File: config.mk
export PLATFORM = ihp-sg13g2
export DESIGN_NAME = hamming_enc_tx
export DESIGN_NICKNAME = d
export VERILOG_FILES = /design/src/rtl/hamming_pkg.sv /design/src/rtl/hamming_enc74.sv /design/src/rtl/hamming_enc_tx.sv
export SDC_FILE = /design/constraint.sdc
export NUM_CORES = 1
export LEC_CHECK = 0
export ABC_AREA = 0
export BUFFER_PORTS_ARGS = -buffer_cell sg13g2_buf_4
export CAP_MARGIN = 15
export CORE_MARGIN = 25
export CORE_UTILIZATION = 50
export CTS_BUF_LIST = sg13g2_buf_2
export CTS_CLUSTER_SIZE = 8
export DETAILED_ROUTE_END_ITERATION = 16
export PLACE_DENSITY = 0.77
export SKIP_CTS_REPAIR_TIMING = 1
export SYNTH_ARGS = -nofsm -noshare
export SYNTH_HDL_FRONTEND = slang
export SYNTH_SLANG_ARGS = --single-unit
export TNS_END_PERCENT = 30
File: constraint.sdc
create_clock -name clk -period 1.5 [get_ports clk]
set_input_delay 0.225 -clock clk [delete_from_list [all_inputs] [get_ports clk]]
set_output_delay 0.225 -clock clk [all_outputs]
set_load 0.01 [all_outputs]
File: src/rtl/hamming_pkg.sv
// Shared constants and types for the Hamming(7,4) transmit path.
package hamming_pkg;

    localparam int unsigned CW_W   = 7;
    localparam int unsigned DATA_W = 4;

    // Codeword index = syndrome position - 1; parity bits sit at positions 1, 2, 4.
    localparam int unsigned P0_POS = 0;
    localparam int unsigned P1_POS = 1;
    localparam int unsigned P2_POS = 3;

    // Data bits occupy the remaining positions 3, 5, 6, 7.
    localparam int unsigned D0_POS = 2;
    localparam int unsigned D1_POS = 4;
    localparam int unsigned D2_POS = 5;
    localparam int unsigned D3_POS = 6;

    typedef enum logic [1:0] {
        StIdle,
        StShift,
        StGap
    } tx_state_e;

endpackage

File: src/rtl/hamming_enc74.sv
// Combinational Hamming(7,4) encoder with an optional single-bit flip mask.
module hamming_enc74
    import hamming_pkg::*;
(
    input  logic [DATA_W-1:0] data,
    input  logic              inj_en,
    input  logic [2:0]        inj_pos,
    output logic [CW_W-1:0]   cw
);

    logic [CW_W-1:0] clean;
    logic [CW_W-1:0] mask;

    // Place data bits and compute the three even-parity bits.
    always_comb begin
        clean         = '0;
        clean[D0_POS] = data[0];
        clean[D1_POS] = data[1];
        clean[D2_POS] = data[2];
        clean[D3_POS] = data[3];
        clean[P0_POS] = data[0] ^ data[1] ^ data[3];
        clean[P1_POS] = data[0] ^ data[2] ^ data[3];
        clean[P2_POS] = data[1] ^ data[2] ^ data[3];
    end

    // Position 0 means no injection; positions 1..7 map to indices 0..6.
    always_comb begin
        mask = '0;
        if (inj_en && (inj_pos != 3'd0)) begin
            mask[inj_pos - 3'd1] = 1'b1;
        end
    end

    assign cw = clean ^ mask;

endmodule

File: src/rtl/hamming_enc_tx.sv
// Streaming Hamming(7,4) encoder: 1-deep pending register feeding a framed
// serial shifter with optional inter-frame gap.
module hamming_enc_tx
    import hamming_pkg::*;
#(
    parameter bit          LSB_FIRST  = 1'b1,
    parameter int unsigned GAP_CYCLES = 0,
    parameter int unsigned CNT_W      = 16
) (
    input  logic              clk,
    input  logic              rst,
    input  logic              in_valid,
    output logic              in_ready,
    input  logic [DATA_W-1:0] in_data,
    input  logic              inj_en,
    input  logic [2:0]        inj_pos,
    output logic [CW_W-1:0]   cw_out,
    output logic              cw_load,
    output logic              out_bit,
    output logic              out_valid,
    input  logic              out_ready,
    output logic              out_first,
    output logic              out_last,
    output logic [CNT_W-1:0]  frame_cnt
);

    localparam logic [3:0] GAP_LAST = 4'(GAP_CYCLES - 1);

    tx_state_e        state_q, state_d;
    logic [CW_W-1:0]  pend_q, pend_d;
    logic             pend_full_q, pend_full_d;
    logic [CW_W-1:0]  cw_q, cw_d;
    logic             cw_load_q, cw_load_d;
    logic [2:0]       bit_idx_q, bit_idx_d;
    logic [3:0]       gap_cnt_q, gap_cnt_d;
    logic [CNT_W-1:0] frame_cnt_q, frame_cnt_d;

    logic [CW_W-1:0]  enc_cw;
    logic             accept;
    logic             load;

    hamming_enc74 u_enc (
        .data    (in_data),
        .inj_en  (inj_en),
        .inj_pos (inj_pos),
        .cw      (enc_cw)
    );

    // in_ready comes straight from a register, so out_ready never reaches it.
    assign accept = in_valid && !pend_full_q;

    // Next-state: frame sequencing, pending hand-off and word acceptance.
    always_comb begin
        state_d     = state_q;
        pend_d      = pend_q;
        pend_full_d = pend_full_q;
        cw_d        = cw_q;
        cw_load_d   = 1'b0;
        bit_idx_d   = bit_idx_q;
        gap_cnt_d   = gap_cnt_q;
        frame_cnt_d = frame_cnt_q;
        load        = 1'b0;

        unique case (state_q)
            StIdle: begin
                if (pend_full_q) begin
                    load = 1'b1;
                end
            end
            StShift: begin
                if (out_ready) begin
                    if (bit_idx_q == 3'd6) begin
                        frame_cnt_d = frame_cnt_q + 1'b1;
                        bit_idx_d   = 3'd0;
                        if (GAP_CYCLES > 0) begin
                            state_d   = StGap;
                            gap_cnt_d = 4'd0;
                        end else if (pend_full_q) begin
                            // Back-to-back frame: reload on the last-bit edge.
                            load = 1'b1;
                        end else begin
                            state_d = StIdle;
                        end
                    end else begin
                        bit_idx_d = bit_idx_q + 3'd1;
                    end
                end
            end
            StGap: begin
                // Final gap cycle acts as IDLE so the gap is exactly GAP_CYCLES long.
                if (gap_cnt_q == GAP_LAST) begin
                    if (pend_full_q) begin
                        load = 1'b1;
                    end else begin
                        state_d = StIdle;
                    end
                end else begin
                    gap_cnt_d = gap_cnt_q + 4'd1;
                end
            end
            default: begin
                state_d = StIdle;
            end
        endcase

        if (load) begin
            cw_d        = pend_q;
            cw_load_d   = 1'b1;
            pend_full_d = 1'b0;
            bit_idx_d   = 3'd0;
            state_d     = StShift;
        end

        // Cannot coincide with load: load needs pend_full, accept needs it clear.
        if (accept) begin
            pend_d      = enc_cw;
            pend_full_d = 1'b1;
        end
    end

    // State registers with synchronous reset; a partial frame is dropped.
    always_ff @(posedge clk) begin
        if (rst) begin
            state_q     <= StIdle;
            pend_q      <= '0;
            pend_full_q <= 1'b0;
            cw_q        <= '0;
            cw_load_q   <= 1'b0;
            bit_idx_q   <= 3'd0;
            gap_cnt_q   <= 4'd0;
            frame_cnt_q <= '0;
        end else begin
            state_q     <= state_d;
            pend_q      <= pend_d;
            pend_full_q <= pend_full_d;
            cw_q        <= cw_d;
            cw_load_q   <= cw_load_d;
            bit_idx_q   <= bit_idx_d;
            gap_cnt_q   <= gap_cnt_d;
            frame_cnt_q <= frame_cnt_d;
        end
    end

    // Serial outputs decode from registers only, so they hold while stalled.
    always_comb begin
        out_valid = (state_q == StShift);
        out_bit   = 1'b0;
        out_first = 1'b0;
        out_last  = 1'b0;
        if (out_valid) begin
            out_bit   = LSB_FIRST ? cw_q[bit_idx_q] : cw_q[3'd6 - bit_idx_q];
            out_first = (bit_idx_q == 3'd0);
            out_last  = (bit_idx_q == 3'd6);
        end
    end

    assign in_ready  = !pend_full_q;
    assign cw_out    = cw_q;
    assign cw_load   = cw_load_q;
    assign frame_cnt = frame_cnt_q;

endmodule

File: ihp-sg13g2_excerpts/config.mk
# Excerpt of ihp-sg13g2/config.mk
# The design's config.mk overrides what is set with ?=.
export DONT_USE_CELLS += \
sg13g2_lgcp_1 \
sg13g2_sighold \
sg13g2_slgcp_1 \
sg13g2_dfrbp_2
export MIN_ROUTING_LAYER    ?= Metal2
export MAX_ROUTING_LAYER    ?= Metal5
File: ihp-sg13g2_excerpts/tech.lef
# Excerpt of ihp-sg13g2/lef/sg13g2_tech.lef
LAYER Metal1
  TYPE ROUTING ;
  DIRECTION HORIZONTAL ;
  PITCH 0.42 ;
  WIDTH 0.16 ;
END Metal1
LAYER Metal2
  TYPE ROUTING ;
  DIRECTION VERTICAL ;
  PITCH 0.48 ;
  WIDTH 0.20 ;
END Metal2
LAYER Metal3
  TYPE ROUTING ;
  DIRECTION HORIZONTAL ;
  PITCH 0.42 ;
  WIDTH 0.20 ;
END Metal3
LAYER Metal4
  TYPE ROUTING ;
  DIRECTION VERTICAL ;
  PITCH 0.48 ;
  WIDTH 0.20 ;
END Metal4
LAYER Metal5
  TYPE ROUTING ;
  DIRECTION HORIZONTAL ;
  PITCH 0.42 ;
  WIDTH 0.20 ;
END Metal5
# Excerpt of ihp-sg13g2/lef/sg13g2_stdcell.lef
SITE CoreSite
  CLASS CORE ;
  SIZE 0.48 BY 3.78 ;
END CoreSite
File: ihp-sg13g2_excerpts/setRC.tcl
# Excerpt of ihp-sg13g2/setRC.tcl
# Resistance in kohm and capacitance in pF, per um of wire. Final timing uses extracted values instead.
set_layer_rc -layer Metal2 -resistance 2.53519E-03 -capacitance 1.69121E-04
set_layer_rc -layer Metal3 -resistance 1.54329E-03 -capacitance 1.82832E-04
set_layer_rc -layer Metal4 -resistance 6.31424E-04 -capacitance 1.66454E-04
set_layer_rc -layer Metal5 -resistance 6.84051E-04 -capacitance 8.57431E-05
set_wire_rc -signal -resistance 2.07259E-03 -capacitance 1.73072E-04
set_wire_rc -clock -resistance 2.48603E-03 -capacitance 1.44812E-04
File: ihp-sg13g2_excerpts/cells.lib
/* Excerpt of the cell library that the flow read, with its values unchanged. Cells: for some kinds
   of gate, the type with the most total area after synthesis of the first run. Some cells of the
   worst setup path after synthesis of the first run are included. Some of that path's arcs have
   their delay table, with only the index points near the path's slews and loads. The other tables
   are samples, cut to their first index points. Everything else is left out. */
/* ihp-sg13g2/lib/sg13g2_stdcell_typ_1p20V_25C.lib */
library (sg13g2_stdcell_typ_1p20V_25C) {
  delay_model : table_lookup;
  capacitive_load_unit (1,pf);
  leakage_power_unit : "1pW";
  time_unit : "1ns";
  voltage_unit : "1V";
  input_threshold_pct_fall : 50;
  input_threshold_pct_rise : 50;
  nom_temperature : 25;
  nom_voltage : 1.2;
  output_threshold_pct_fall : 50;
  output_threshold_pct_rise : 50;
  slew_lower_threshold_pct_fall : 20;
  slew_lower_threshold_pct_rise : 20;
  slew_upper_threshold_pct_fall : 80;
  slew_upper_threshold_pct_rise : 80;
  operating_conditions (sg13g2_stdcell_typ_1p20V_25C) {
    process : 1;
    temperature : 25;
    voltage : 1.2;
  }
  power_lut_template (POWER_7x7ds1) {
    variable_1 : input_transition_time;
    variable_2 : total_output_net_capacitance;
  }
  lu_table_template (TIMING_DELAY_7x7ds1) {
    variable_1 : input_net_transition;
    variable_2 : total_output_net_capacitance;
  }
  power_lut_template (passive_POWER_7x1ds1) {
    variable_1 : input_transition_time;
  }
  cell (sg13g2_a21oi_1) {
    area : 9.072;
    pin (Y) {
      direction : "output";
      function : "!((A1*A2)+B1)";
      max_capacitance : 0.3;
      timing () {
        related_pin : "A2";
        timing_sense : negative_unate;
        timing_type : combinational;
        cell_rise (TIMING_DELAY_7x7ds1) {
          index_1 ("0.0186, 0.0966");
          index_2 ("0.001, 0.0234");
          values ( \
            "0.0549455, 0.186451", \
            "0.0831245, 0.219637" \
          );
        }
      }
    }
    pin (A1) {
      direction : "input";
      capacitance : 0.00301392;
    }
    pin (A2) {
      direction : "input";
      capacitance : 0.00304949;
    }
    pin (B1) {
      direction : "input";
      capacitance : 0.00287829;
    }
  }
  cell (sg13g2_buf_4) {
    area : 14.5152;
    pin (X) {
      direction : "output";
      function : "A";
      max_capacitance : 1.2;
      timing () {
        related_pin : "A";
        timing_sense : positive_unate;
        timing_type : combinational;
        cell_fall (TIMING_DELAY_7x7ds1) {
          index_1 ("0.0186, 0.0966");
          index_2 ("0.001, 0.0936");
          values ( \
            "0.0624446, 0.126646", \
            "0.0998451, 0.165055" \
          );
        }
      }
    }
    pin (A) {
      direction : "input";
      capacitance : 0.00370215;
    }
  }
  cell (sg13g2_buf_8) {
    area : 23.5872;
    pin (X) {
      direction : "output";
      function : "A";
      max_capacitance : 2.4;
      timing () {
        related_pin : "A";
        timing_sense : positive_unate;
        timing_type : combinational;
        cell_fall (TIMING_DELAY_7x7ds1) {
          index_1 ("0.0186, 0.0966");
          index_2 ("0.001, 0.1872, 0.312");
          values ( \
            "0.0630408, 0.128584, 0.164302", \
            "0.100198, 0.166951, 0.202729" \
          );
        }
      }
    }
    pin (A) {
      direction : "input";
      capacitance : 0.00856578;
    }
  }
  cell (sg13g2_dfrbpq_1) {
    area : 48.9888;
    cell_leakage_power : 510.516;
    pin (Q) {
      direction : "output";
      function : "IQ";
      max_capacitance : 0.3;
      timing () {
        related_pin : "CLK";
        timing_sense : non_unate;
        timing_type : rising_edge;
        cell_fall (TIMING_DELAY_7x7ds1) {
          index_1 ("0.0186, 0.0966");
          index_2 ("0.001, 0.0234");
          values ( \
            "0.154285, 0.209118", \
            "0.191894, 0.246853" \
          );
        }
      }
    }
    pin (CLK) {
      direction : "input";
      capacitance : 0.00276968;
      internal_power () {
        rise_power (passive_POWER_7x1ds1) {
          index_1 ("0.0186, 0.0966");
          values ( \
            "0.0110468, 0.0106605" \
          );
        }
      }
    }
    pin (D) {
      direction : "input";
      capacitance : 0.00141962;
    }
    pin (RESET_B) {
      direction : "input";
      capacitance : 0.00508666;
    }
    ff (IQ,IQN) {
      clear : "RESET_B'";
      clocked_on : "CLK";
      next_state : "D";
    }
  }
  cell (sg13g2_mux2_1) {
    area : 18.144;
    cell_leakage_power : 246.339;
    pin (X) {
      direction : "output";
      function : "(!S*A0)+(S*A1)";
      max_capacitance : 0.3;
    }
    pin (A0) {
      direction : "input";
      capacitance : 0.00278055;
    }
    pin (A1) {
      direction : "input";
      capacitance : 0.00288461;
    }
    pin (S) {
      direction : "input";
      capacitance : 0.00505031;
    }
  }
  cell (sg13g2_nand3b_1) {
    area : 12.7008;
    pin (Y) {
      direction : "output";
      function : "!(!A_N*B*C)";
      max_capacitance : 0.3;
      timing () {
        related_pin : "A_N";
        timing_sense : positive_unate;
        timing_type : combinational;
        cell_fall (TIMING_DELAY_7x7ds1) {
          index_1 ("0.0186, 0.0966, 0.174");
          index_2 ("0.001, 0.0234");
          values ( \
            "0.0761481, 0.214057", \
            "0.107709, 0.245637", \
            "0.127132, 0.265134" \
          );
        }
      }
    }
    pin (A_N) {
      direction : "input";
      capacitance : 0.00222256;
    }
    pin (B) {
      direction : "input";
      capacitance : 0.00297309;
    }
    pin (C) {
      direction : "input";
      capacitance : 0.00298984;
    }
  }
  cell (sg13g2_nor2_1) {
    area : 7.2576;
    cell_leakage_power : 82.9235;
    pin (Y) {
      direction : "output";
      function : "!(A+B)";
      max_capacitance : 0.3;
    }
    pin (A) {
      direction : "input";
      capacitance : 0.00304068;
    }
    pin (B) {
      direction : "input";
      capacitance : 0.00291906;
    }
  }
  cell (sg13g2_o21ai_1) {
    area : 9.072;
    cell_leakage_power : 126.64;
    pin (Y) {
      direction : "output";
      function : "!((A1+A2)*B1)";
      max_capacitance : 0.3;
    }
    pin (A1) {
      direction : "input";
      capacitance : 0.00337155;
    }
    pin (A2) {
      direction : "input";
      capacitance : 0.0033406;
    }
    pin (B1) {
      direction : "input";
      capacitance : 0.00320963;
    }
  }
  cell (sg13g2_or3_1) {
    area : 12.7008;
    pin (X) {
      direction : "output";
      function : "(A+B+C)";
      max_capacitance : 0.3;
      timing () {
        related_pin : "B";
        timing_sense : positive_unate;
        timing_type : combinational;
        cell_fall (TIMING_DELAY_7x7ds1) {
          index_1 ("0.0186, 0.0966, 0.174");
          index_2 ("0.001, 0.0234");
          values ( \
            "0.128107, 0.203094", \
            "0.156272, 0.231527", \
            "0.177169, 0.254006" \
          );
        }
      }
    }
    pin (A) {
      direction : "input";
      capacitance : 0.00259423;
    }
    pin (B) {
      direction : "input";
      capacitance : 0.00252763;
    }
    pin (C) {
      direction : "input";
      capacitance : 0.00240308;
    }
  }
  cell (sg13g2_xnor2_1) {
    area : 14.5152;
    cell_leakage_power : 194.767;
    pin (Y) {
      direction : "output";
      function : "!(A^B)";
      max_capacitance : 0.3;
      internal_power () {
        related_pin : "B";
        rise_power (POWER_7x7ds1) {
          index_1 ("0.0186, 0.0966");
          index_2 ("0.001, 0.0234, 0.039");
          values ( \
            "0.00795466, 0.0079216, 0.00774113", \
            "0.00761747, 0.00777512, 0.00773681" \
          );
        }
      }
    }
    pin (A) {
      direction : "input";
      capacitance : 0.00562179;
    }
    pin (B) {
      direction : "input";
      capacitance : 0.00508831;
    }
  }
}
The excerpt's cells in the synthesized netlist of the first run
- instances and area (cell ; number ; total area (µm²)):
    dfrbpq_1 ; 36 ; 1763.6
    xnor2_1 ; 15 ; 217.7
    nor2_1 ; 23 ; 166.9
    mux2_1 ; 8 ; 145.2
    o21ai_1 ; 16 ; 145.2
    a21oi_1 ; 15 ; 136.1
    or3_1 ; 6 ; 76.2
    buf_8 ; 2 ; 47.2
    buf_4 ; 3 ; 43.5
    nand3b_1 ; 2 ; 25.4
    types not in the excerpt (22) ; 94 ; 899.9
    all cells ; 220 ; 3666.8

Worst setup path after synthesis of the first run, arc by arc
Ideal clock, no wire load.
- kind: register to register
- launch clock arrival: 0.0000 ns
- arcs (cell ; arc ; transitions ; input transition (ns) ; load capacitance (pF) ; cell delay (ns) ; output arrival (ns)):
    dfrbpq_1 ; CLK->Q ; rise->fall ; 0.0000 ; 0.0084 ; 0.1635 ; 0.1635
    buf_8 ; A->X ; fall->fall ; 0.0358 ; 0.0261 ; 0.0801 ; 0.2436
    nand3b_1 ; A_N->Y ; fall->fall ; 0.0259 ; 0.0036 ; 0.0948 ; 0.3383
    buf_4 ; A->X ; fall->fall ; 0.0622 ; 0.0322 ; 0.1052 ; 0.4435
    or4_1 ; A->X ; fall->fall ; 0.0403 ; 0.0109 ; 0.2321 ; 0.6756
    buf_4 ; A->X ; fall->fall ; 0.0692 ; 0.0311 ; 0.1078 ; 0.7834
    or3_1 ; B->X ; fall->fall ; 0.0397 ; 0.0030 ; 0.1424 ; 0.9258
    a21oi_1 ; A2->Y ; fall->rise ; 0.0354 ; 0.0014 ; 0.0634 ; 0.9892
- arrival time: 0.9892 ns
- data required time: 1.3735 ns
- setup slack: 0.3843 ns

==> results.yml, run 1 <==
synthesis:
  synth_cell_types: 32
  muxShareOfSynthArea_pct: 5.00
  synthXorXnorAreaFrac_pct: 6.33
  netlist_area_um2: 3670
  synth_compound_area_share_pct: 8.26
  synth_comb_area_leader: "simple AND/OR/NAND/NOR gates"
  synth_cells: 220
  ys_ff_latch: 36
  postSynthAreaPerCell_um2: 16.7
  yosysSeqAreaShare_pct: 48.1
  synthSimpleGateAreaFrac_pct: 26.4
  synth_warnings: 1
setup_path:
  start_kind: "register"
  worst-path-stages: 5
  worstRegToRegCells: 5
  cp-end-kind: "register"
  regToRegEndpoint: "frame_cnt[15]$_SDFFE_PP0P_"
  worstPathRequired_ns: 1.62
  path_buf_inv: 1
  critPathLaunch: "bit_idx_q[2]$_SDFFE_PP0P_"
  worstPathArrival_ns: 1.52
  critPathTopFamily: "simple AND/OR/NAND/NOR gates"
  r2r_slack_ns: 0.10
  crit_path_cell_trace: "nand3b_1 > or4_1 > buf_1 > or3_1 > a21oi_1"
  crit_end: "frame_cnt[15]$_SDFFE_PP0P_"
  slowest_delay_ns: 0.35
  reg2reg_from: "bit_idx_q[2]$_SDFFE_PP0P_"
  path_max_fanout: 8
  worst_path_max_delay_cell: "or4_1"
  crit_type: "reg2reg"
cts:
  cts_root_buf: "buf_2"
  htree_levels: 3
  cts.sink_count: 36
  cts_tree: "done"
  clockBufferDepth: 2
  cts_made_buffers: 9
  clk_latency_ns: 0.25
  clk_pin_slew_ns: 0.06
cells_and_area:
  regArea_um2: 1760
  area_growth_pct: 24.5
  n_fill_cell: 371
  antennaDiodeCount: 0
  final_core_util_pct: 64.6
  final_nets: 319
  multi_input_area_um2: 1690
  drive_gt1_share_pct: 17.5
die:
  io_pins: 41
  core_um2: 7070
  dieArea_um2: 18400
  die_h_um: 136
  start_util_pct: 51.9
  die_w_um: 136
  rows: 22
  taps: 0
detailed_routing:
  ant_nets: 0
  detail_route.wl_per_cell_um: 21.1
  first_pass_iters: 6
  drt_iter0_markers: 63
  routed_wl_um: 6520
  vias: 1625
  routed_via_density: 5.26
  drcViolationCount: 0
timing:
  maxSlewViolCount: 0
  period_minus_slack_ns: 1.40
  finClkSkew_ns: 0.0151
  setup-violations-final: 0
  rsz0062_at_grt: "false"
  worstMarginPinSlew_ns: 0.254
  finalHoldViolCount: 0
  setup_tns_ns: 0
  max_freq_ghz: 0.716
  max_slew_margin_pct: 89.9
  fin_ws_ns: 0.104
  drv_fanout: 0
  post-route-period-util_pct: 93.1
  hold_ws_ns: 0.139
pwr:
  switching_share_pct: 16.5
  pwr-share-seq_pct: 72.8
  p_switching_uw: 304
  pwr-share-clk_pct: 18.2
  peakVddDrop_v: 0.00310
  power_density_nw_per_um2: 404
  p_leak_uw: 0.179
  combPwrFrac_pct: 8.9
  p_int_uw: 1540
job:
  max_cap_viol_count: 0
status:
  status: "complete, no violations"
global_routing:
  grt_antenna_before_repair: 0
  grt_pass1_vias: 1645
  gr-total-overflow: 0
  grt_max_degree: 9
  grt_pass1_wl_um: 10300
  track_usage_pct: 5.10
placed_design:
  portBuffers: 40
  place_ws_ns: 0.174
  place_hpwl_um: 5300
  place.gp.congestion: 0.545
min_path:
  holdCritPathClass: "in2reg"
-- power by group through the flow --
stage                     sequential, uW  clock [uW]  combinational (uW)
after detailed placement            1360           0                 164
after CTS                           1340         353                 165
after global placement              1360           0                 161
after floorplan                     1360           0                 105
final                               1340         336                 165
after global routing                1340         394                 182
-- routing by layer --
| layer | routed length (um) | vias to the layer above | global-route usage (%) |
|---|---|---|---|
| Metal2 | 3670 | 693 | 13.4 |
| Metal4 | 28 | 0 | 0 |
| Metal5 | 0 | - | 0 |
| Metal3 | 2830 | 12 | 7.63 |
| Metal1 | - | 920 | - |
-- cells in the final DEF, fill, tap and decap left out, types with 5 or more instances in the layout --
cell and count:
xnor2_1 15, inv_1 15, and2_1 6, nor2b_1 16, nor2_1 23, or3_1 6, buf_4 40, a21oi_1 15
buf_1 11, nor3_1 12, buf_2 10, mux2_1 8, nand4_1 5, nand3_1 6, o21ai_1 16, tiehi 36
nand2_1 10, dfrbpq_1 36
-- registers in the layout, summed over array words and instances, names as in the netlist --
| signal | cells |
|---|---|
| cw_out | 7 |
| pend_q | 7 |
| pend_full_q | 1 |
| bit_idx_q | 3 |
| frame_cnt | 16 |
| state_q | 1 |
| cw_load | 1 |
-- kinds of logic after synthesis --
logic type      count (synthesis)
other cells                     1
xor+xnor                       16
buf+inv                        23
simple gates                  102
compound gates                 33
mux                             9
flops                          36
-- layout make-up --
type	count	area share, %
sequential	36	38.6
multi-input combinational	160	36.9
timing repair buffer	53	15.2
tie	36	5.72
clock buffer	9	1.79
inverter	11	1.31
clock inverter	4	0.477
-- per-stage QoR --
step           power, uW  cells  instance area [um^2]
3_5_place_dp        1530    296                  4460
2_1_floorplan       1470    255                  3920
5_1_grt             1920    309                  4570
6_report            1840    309                  4570
4_1_cts             1860    309                  4570
3_3_place_gp        1520    296                  4460
-- synth_stat cells (all sizes together) --
master       count  area, um^2
dfrbpq          36        1760
and3             3        38.1
or3              7        90.7
nand4            5        54.4
xnor2           15         218
nor3            12         109
and2             6        54.4
tiehi            1        7.26
nor2b           16         145
nor4             4        54.4
nand2           10        72.6
mux2             8         145
nor2            23         167
buf             11         136
dlygate4sd2      1        14.5
inv             11        59.9
a22oi            2        21.7
a21oi           15         136
nand3            6        54.4
and4             1        14.5
o21ai           16         145
nand2b           3        27.2
xor2             1        14.5
mux4             1        38.1
or4              4        59.9
nand3b           2        25.4
-- worst min-delay path by stage --
| stage | from | endpoint | slack, ns | cells after the start |
|---|---|---|---|---|
| 5_1_grt | rst | pend_q[2]$_SDFFE_PP0P_ | 0.11 | 2 |
| 4_1_cts | rst | pend_q[2]$_SDFFE_PP0P_ | 0.13 | 2 |
| 6_report | rst | pend_q[2]$_SDFFE_PP0P_ | 0.14 | 2 |
| 2_1_floorplan | pend_q[2]$_SDFFE_PP0P_ | pend_q[2]$_SDFFE_PP0P_ | 0.29 | 2 |
| 3_5_place_dp | pend_q[2]$_SDFFE_PP0P_ | pend_q[2]$_SDFFE_PP0P_ | 0.30 | 2 |
| 3_3_place_gp | pend_q[2]$_SDFFE_PP0P_ | pend_q[2]$_SDFFE_PP0P_ | 0.30 | 2 |
-- worst reg2reg max path: cells and delay by family (launching register included) --
family | cells | stage delay [ns]
AND/OR/NAND/NOR | 3 | 0.77
flip-flops | 1 | 0.26
AO/OA/AOI/OAI | 1 | 0.07
buffers and inverters | 1 | 0.17
No activity file was read; power rests on OpenSTA's default activity.
==> run 2: changes to the inputs <==
SYNTH_HIERARCHICAL = 1   (was unset)
==> results.yml, run 2 <==
status:
  status: "complete, no violations"
min_path:
  worstHoldStart: "rst"
  holdCritPathClass: "in2reg"
  hold_depth: 2
setup_path:
  reg2reg_from: "state_q[0]$_SDFFE_PP0P_"
  cp-end-kind: "output port"
  path_max_fanout: 7
  worstPathRequired_ns: 1.27
  critPathLaunch: "bit_idx_q[1]$_SDFFE_PP0P_"
  worstPathArrival_ns: 1.12
  worstRegToRegCells: 5
  start_kind: "register"
  crit_type: "reg2out"
detailed_routing:
  drcViolationCount: 0
  routed_wl_um: 6580
  vias: 1596
  ant_nets: 0
  drt_iter0_markers: 101
  routed_via_density: 5.22
  detail_route.wl_per_cell_um: 21.5
  first_pass_iters: 4
cts:
  cts.sink_count: 36
  clk_pin_slew_ns: 0.06
  cts_made_buffers: 9
  clk_latency_ns: 0.25
  clockBufferDepth: 2
  cts_tree: "done"
  cts_root_buf: "buf_2"
  htree_levels: 3
die:
  io_pins: 41
  core_um2: 7110
  rows: 22
  taps: 0
  dieArea_um2: 18600
  die_h_um: 136
  start_util_pct: 52.3
  die_w_um: 136
synthesis:
  yosysMostFrequentCell: "dfrbpq_1"
  ys_ff_latch: 36
  synth_cell_types: 29
  synth_cells: 219
  synthTopCellsByArea: "dfrbpq_1 (47%), nor2b_1 (5.9%), xnor2_1 (5.5%), mux2_1 (4.9%), a21oi_1 (4.1%)"
  netlist_area_um2: 3720
  synth-main-ff-cell: "dfrbpq_1"
  synth_largest_area_cell: "dfrbpq_1"
  yosys-top-cells-count: "dfrbpq_1 (36), nor2b_1 (24), nand2_1 (19), a21oi_1 (17), xnor2_1 (14)"
  postSynthAreaPerCell_um2: 17.0
  synth_warnings: 4
  synth_top_area_share_pct: 47.4
  yosysSeqAreaShare_pct: 47.4
pwr:
  power_density_nw_per_um2: 401
  peakVddDrop_v: 0.00196
  p_leak_uw: 0.177
global_routing:
  grt_pass1_vias: 1612
  grt_antenna_before_repair: 0
  grt_pass1_wl_um: 10200
  grt_max_degree: 9
  gr-total-overflow: 0
  track_usage_pct: 5.06
timing:
  period_minus_slack_ns: 1.34
  setup_tns_ns: 0
  maxSlewViolCount: 0
  post-route-period-util_pct: 89.6
  finClkSkew_ns: 0.0109
  drv_fanout: 0
  finalHoldViolCount: 0
  max_freq_ghz: 0.744
  fin_ws_ns: 0.155
  rsz0062_at_grt: "false"
  worstMarginPinSlew_ns: 0.286
  setup-violations-final: 0
  max_slew_margin_pct: 88.6
placed_design:
  place.gp.congestion: 0.505
  place_ws_ns: 0.191
  dpl.cell_count: 293
  portBuffers: 40
  place_hpwl_um: 5330
job:
  max_cap_viol_count: 0
cells_and_area:
  antennaDiodeCount: 0
  final_nets: 316
  layout_common_cells: "buf_4 (40), tiehi (36), dfrbpq_1 (35), nor2b_1 (23), nand2_1 (19)"
  final_common_cell: "buf_4"
  fin_cells: 306
  multi_input_area_um2: 1730
  drive_gt1_share_pct: 18.0
  n_fill_cell: 391
  largest_reg_flops: 16
  area_growth_pct: 22.8
  regArea_um2: 1770
## run 2: metal layers
layer,track usage [%],routed length (um),vias to the layer above
Metal1,-,-,906
Metal2,13.3,3760,672
Metal3,7.61,2780,18
Metal4,0,44,0
Metal5,0,0,-
## run 2: worst max-delay path, cell delays in order, from the launching register on
cell,delay [ns]
dfrbpq_2,0.23
buf_2,0.11
mux2_2,0.18
a22oi_1,0.09
a21oi_1,0.08
and2_1,0.09
buf_4,0.08
## run 2: area by class of cell
type / instances / area share [%]
Clock inverter: 4 / 0.477
Timing Repair Buffer: 52 / 14.7
Inverter: 7 / 0.834
Clock buffer: 9 / 1.79
Tie cell: 36 / 5.72
Sequential cell: 36 / 38.7
Multi-Input combinational cell: 162 / 37.8
## run 2: kinds of logic (layout without fill, tap and decap cells)
family | count (synthesis) | after routing | share of synthesized area (%)
AND/OR/NAND/NOR | 102 | 102 | 25.3
other | 1 | 36 | 0.195
AO/OA/AOI/OAI | 29 | 29 | 7.17
flip-flops | 36 | 36 | 47.4
buffers and inverters | 20 | 72 | 6.05
XOR/XNOR | 19 | 19 | 7.41
multiplexers | 12 | 12 | 6.44
## run 2: metrics by stage
stage | util (%) | hold WS, ns | total power, uW | area [um^2]
finish | 64.3 | 0.126 | 1830 | 4570
CTS | 64.1 | 0.121 | 1840 | 4560
global placement | 62.7 | 0.286 | 1510 | 4450
floorplan | - | 0.272 | 1460 | 3970
detailed placement | 62.7 | 0.290 | 1510 | 4450
global route | 64.3 | 0.0962 | 1900 | 4570
## run 2: worst paths after layout
check / to / slack [ns]
worst max-delay path: out_bit / 0.16
worst min-delay path: frame_cnt[9]$_SDFFE_PP0P_ / 0.13
worst max register to register: frame_cnt[8]$_SDFFE_PP0P_ / 0.19
worst min register to register: pend_q[4]$_SDFFE_PP0P_ / 0.30
## run 2: where the power goes
group | internal [uW] | total [uW] | switching [uW]
Combinational | 78.8 | 157 | 77.7
Clock | 126 | 341 | 215
Sequential | 1320 | 1330 | 11.4
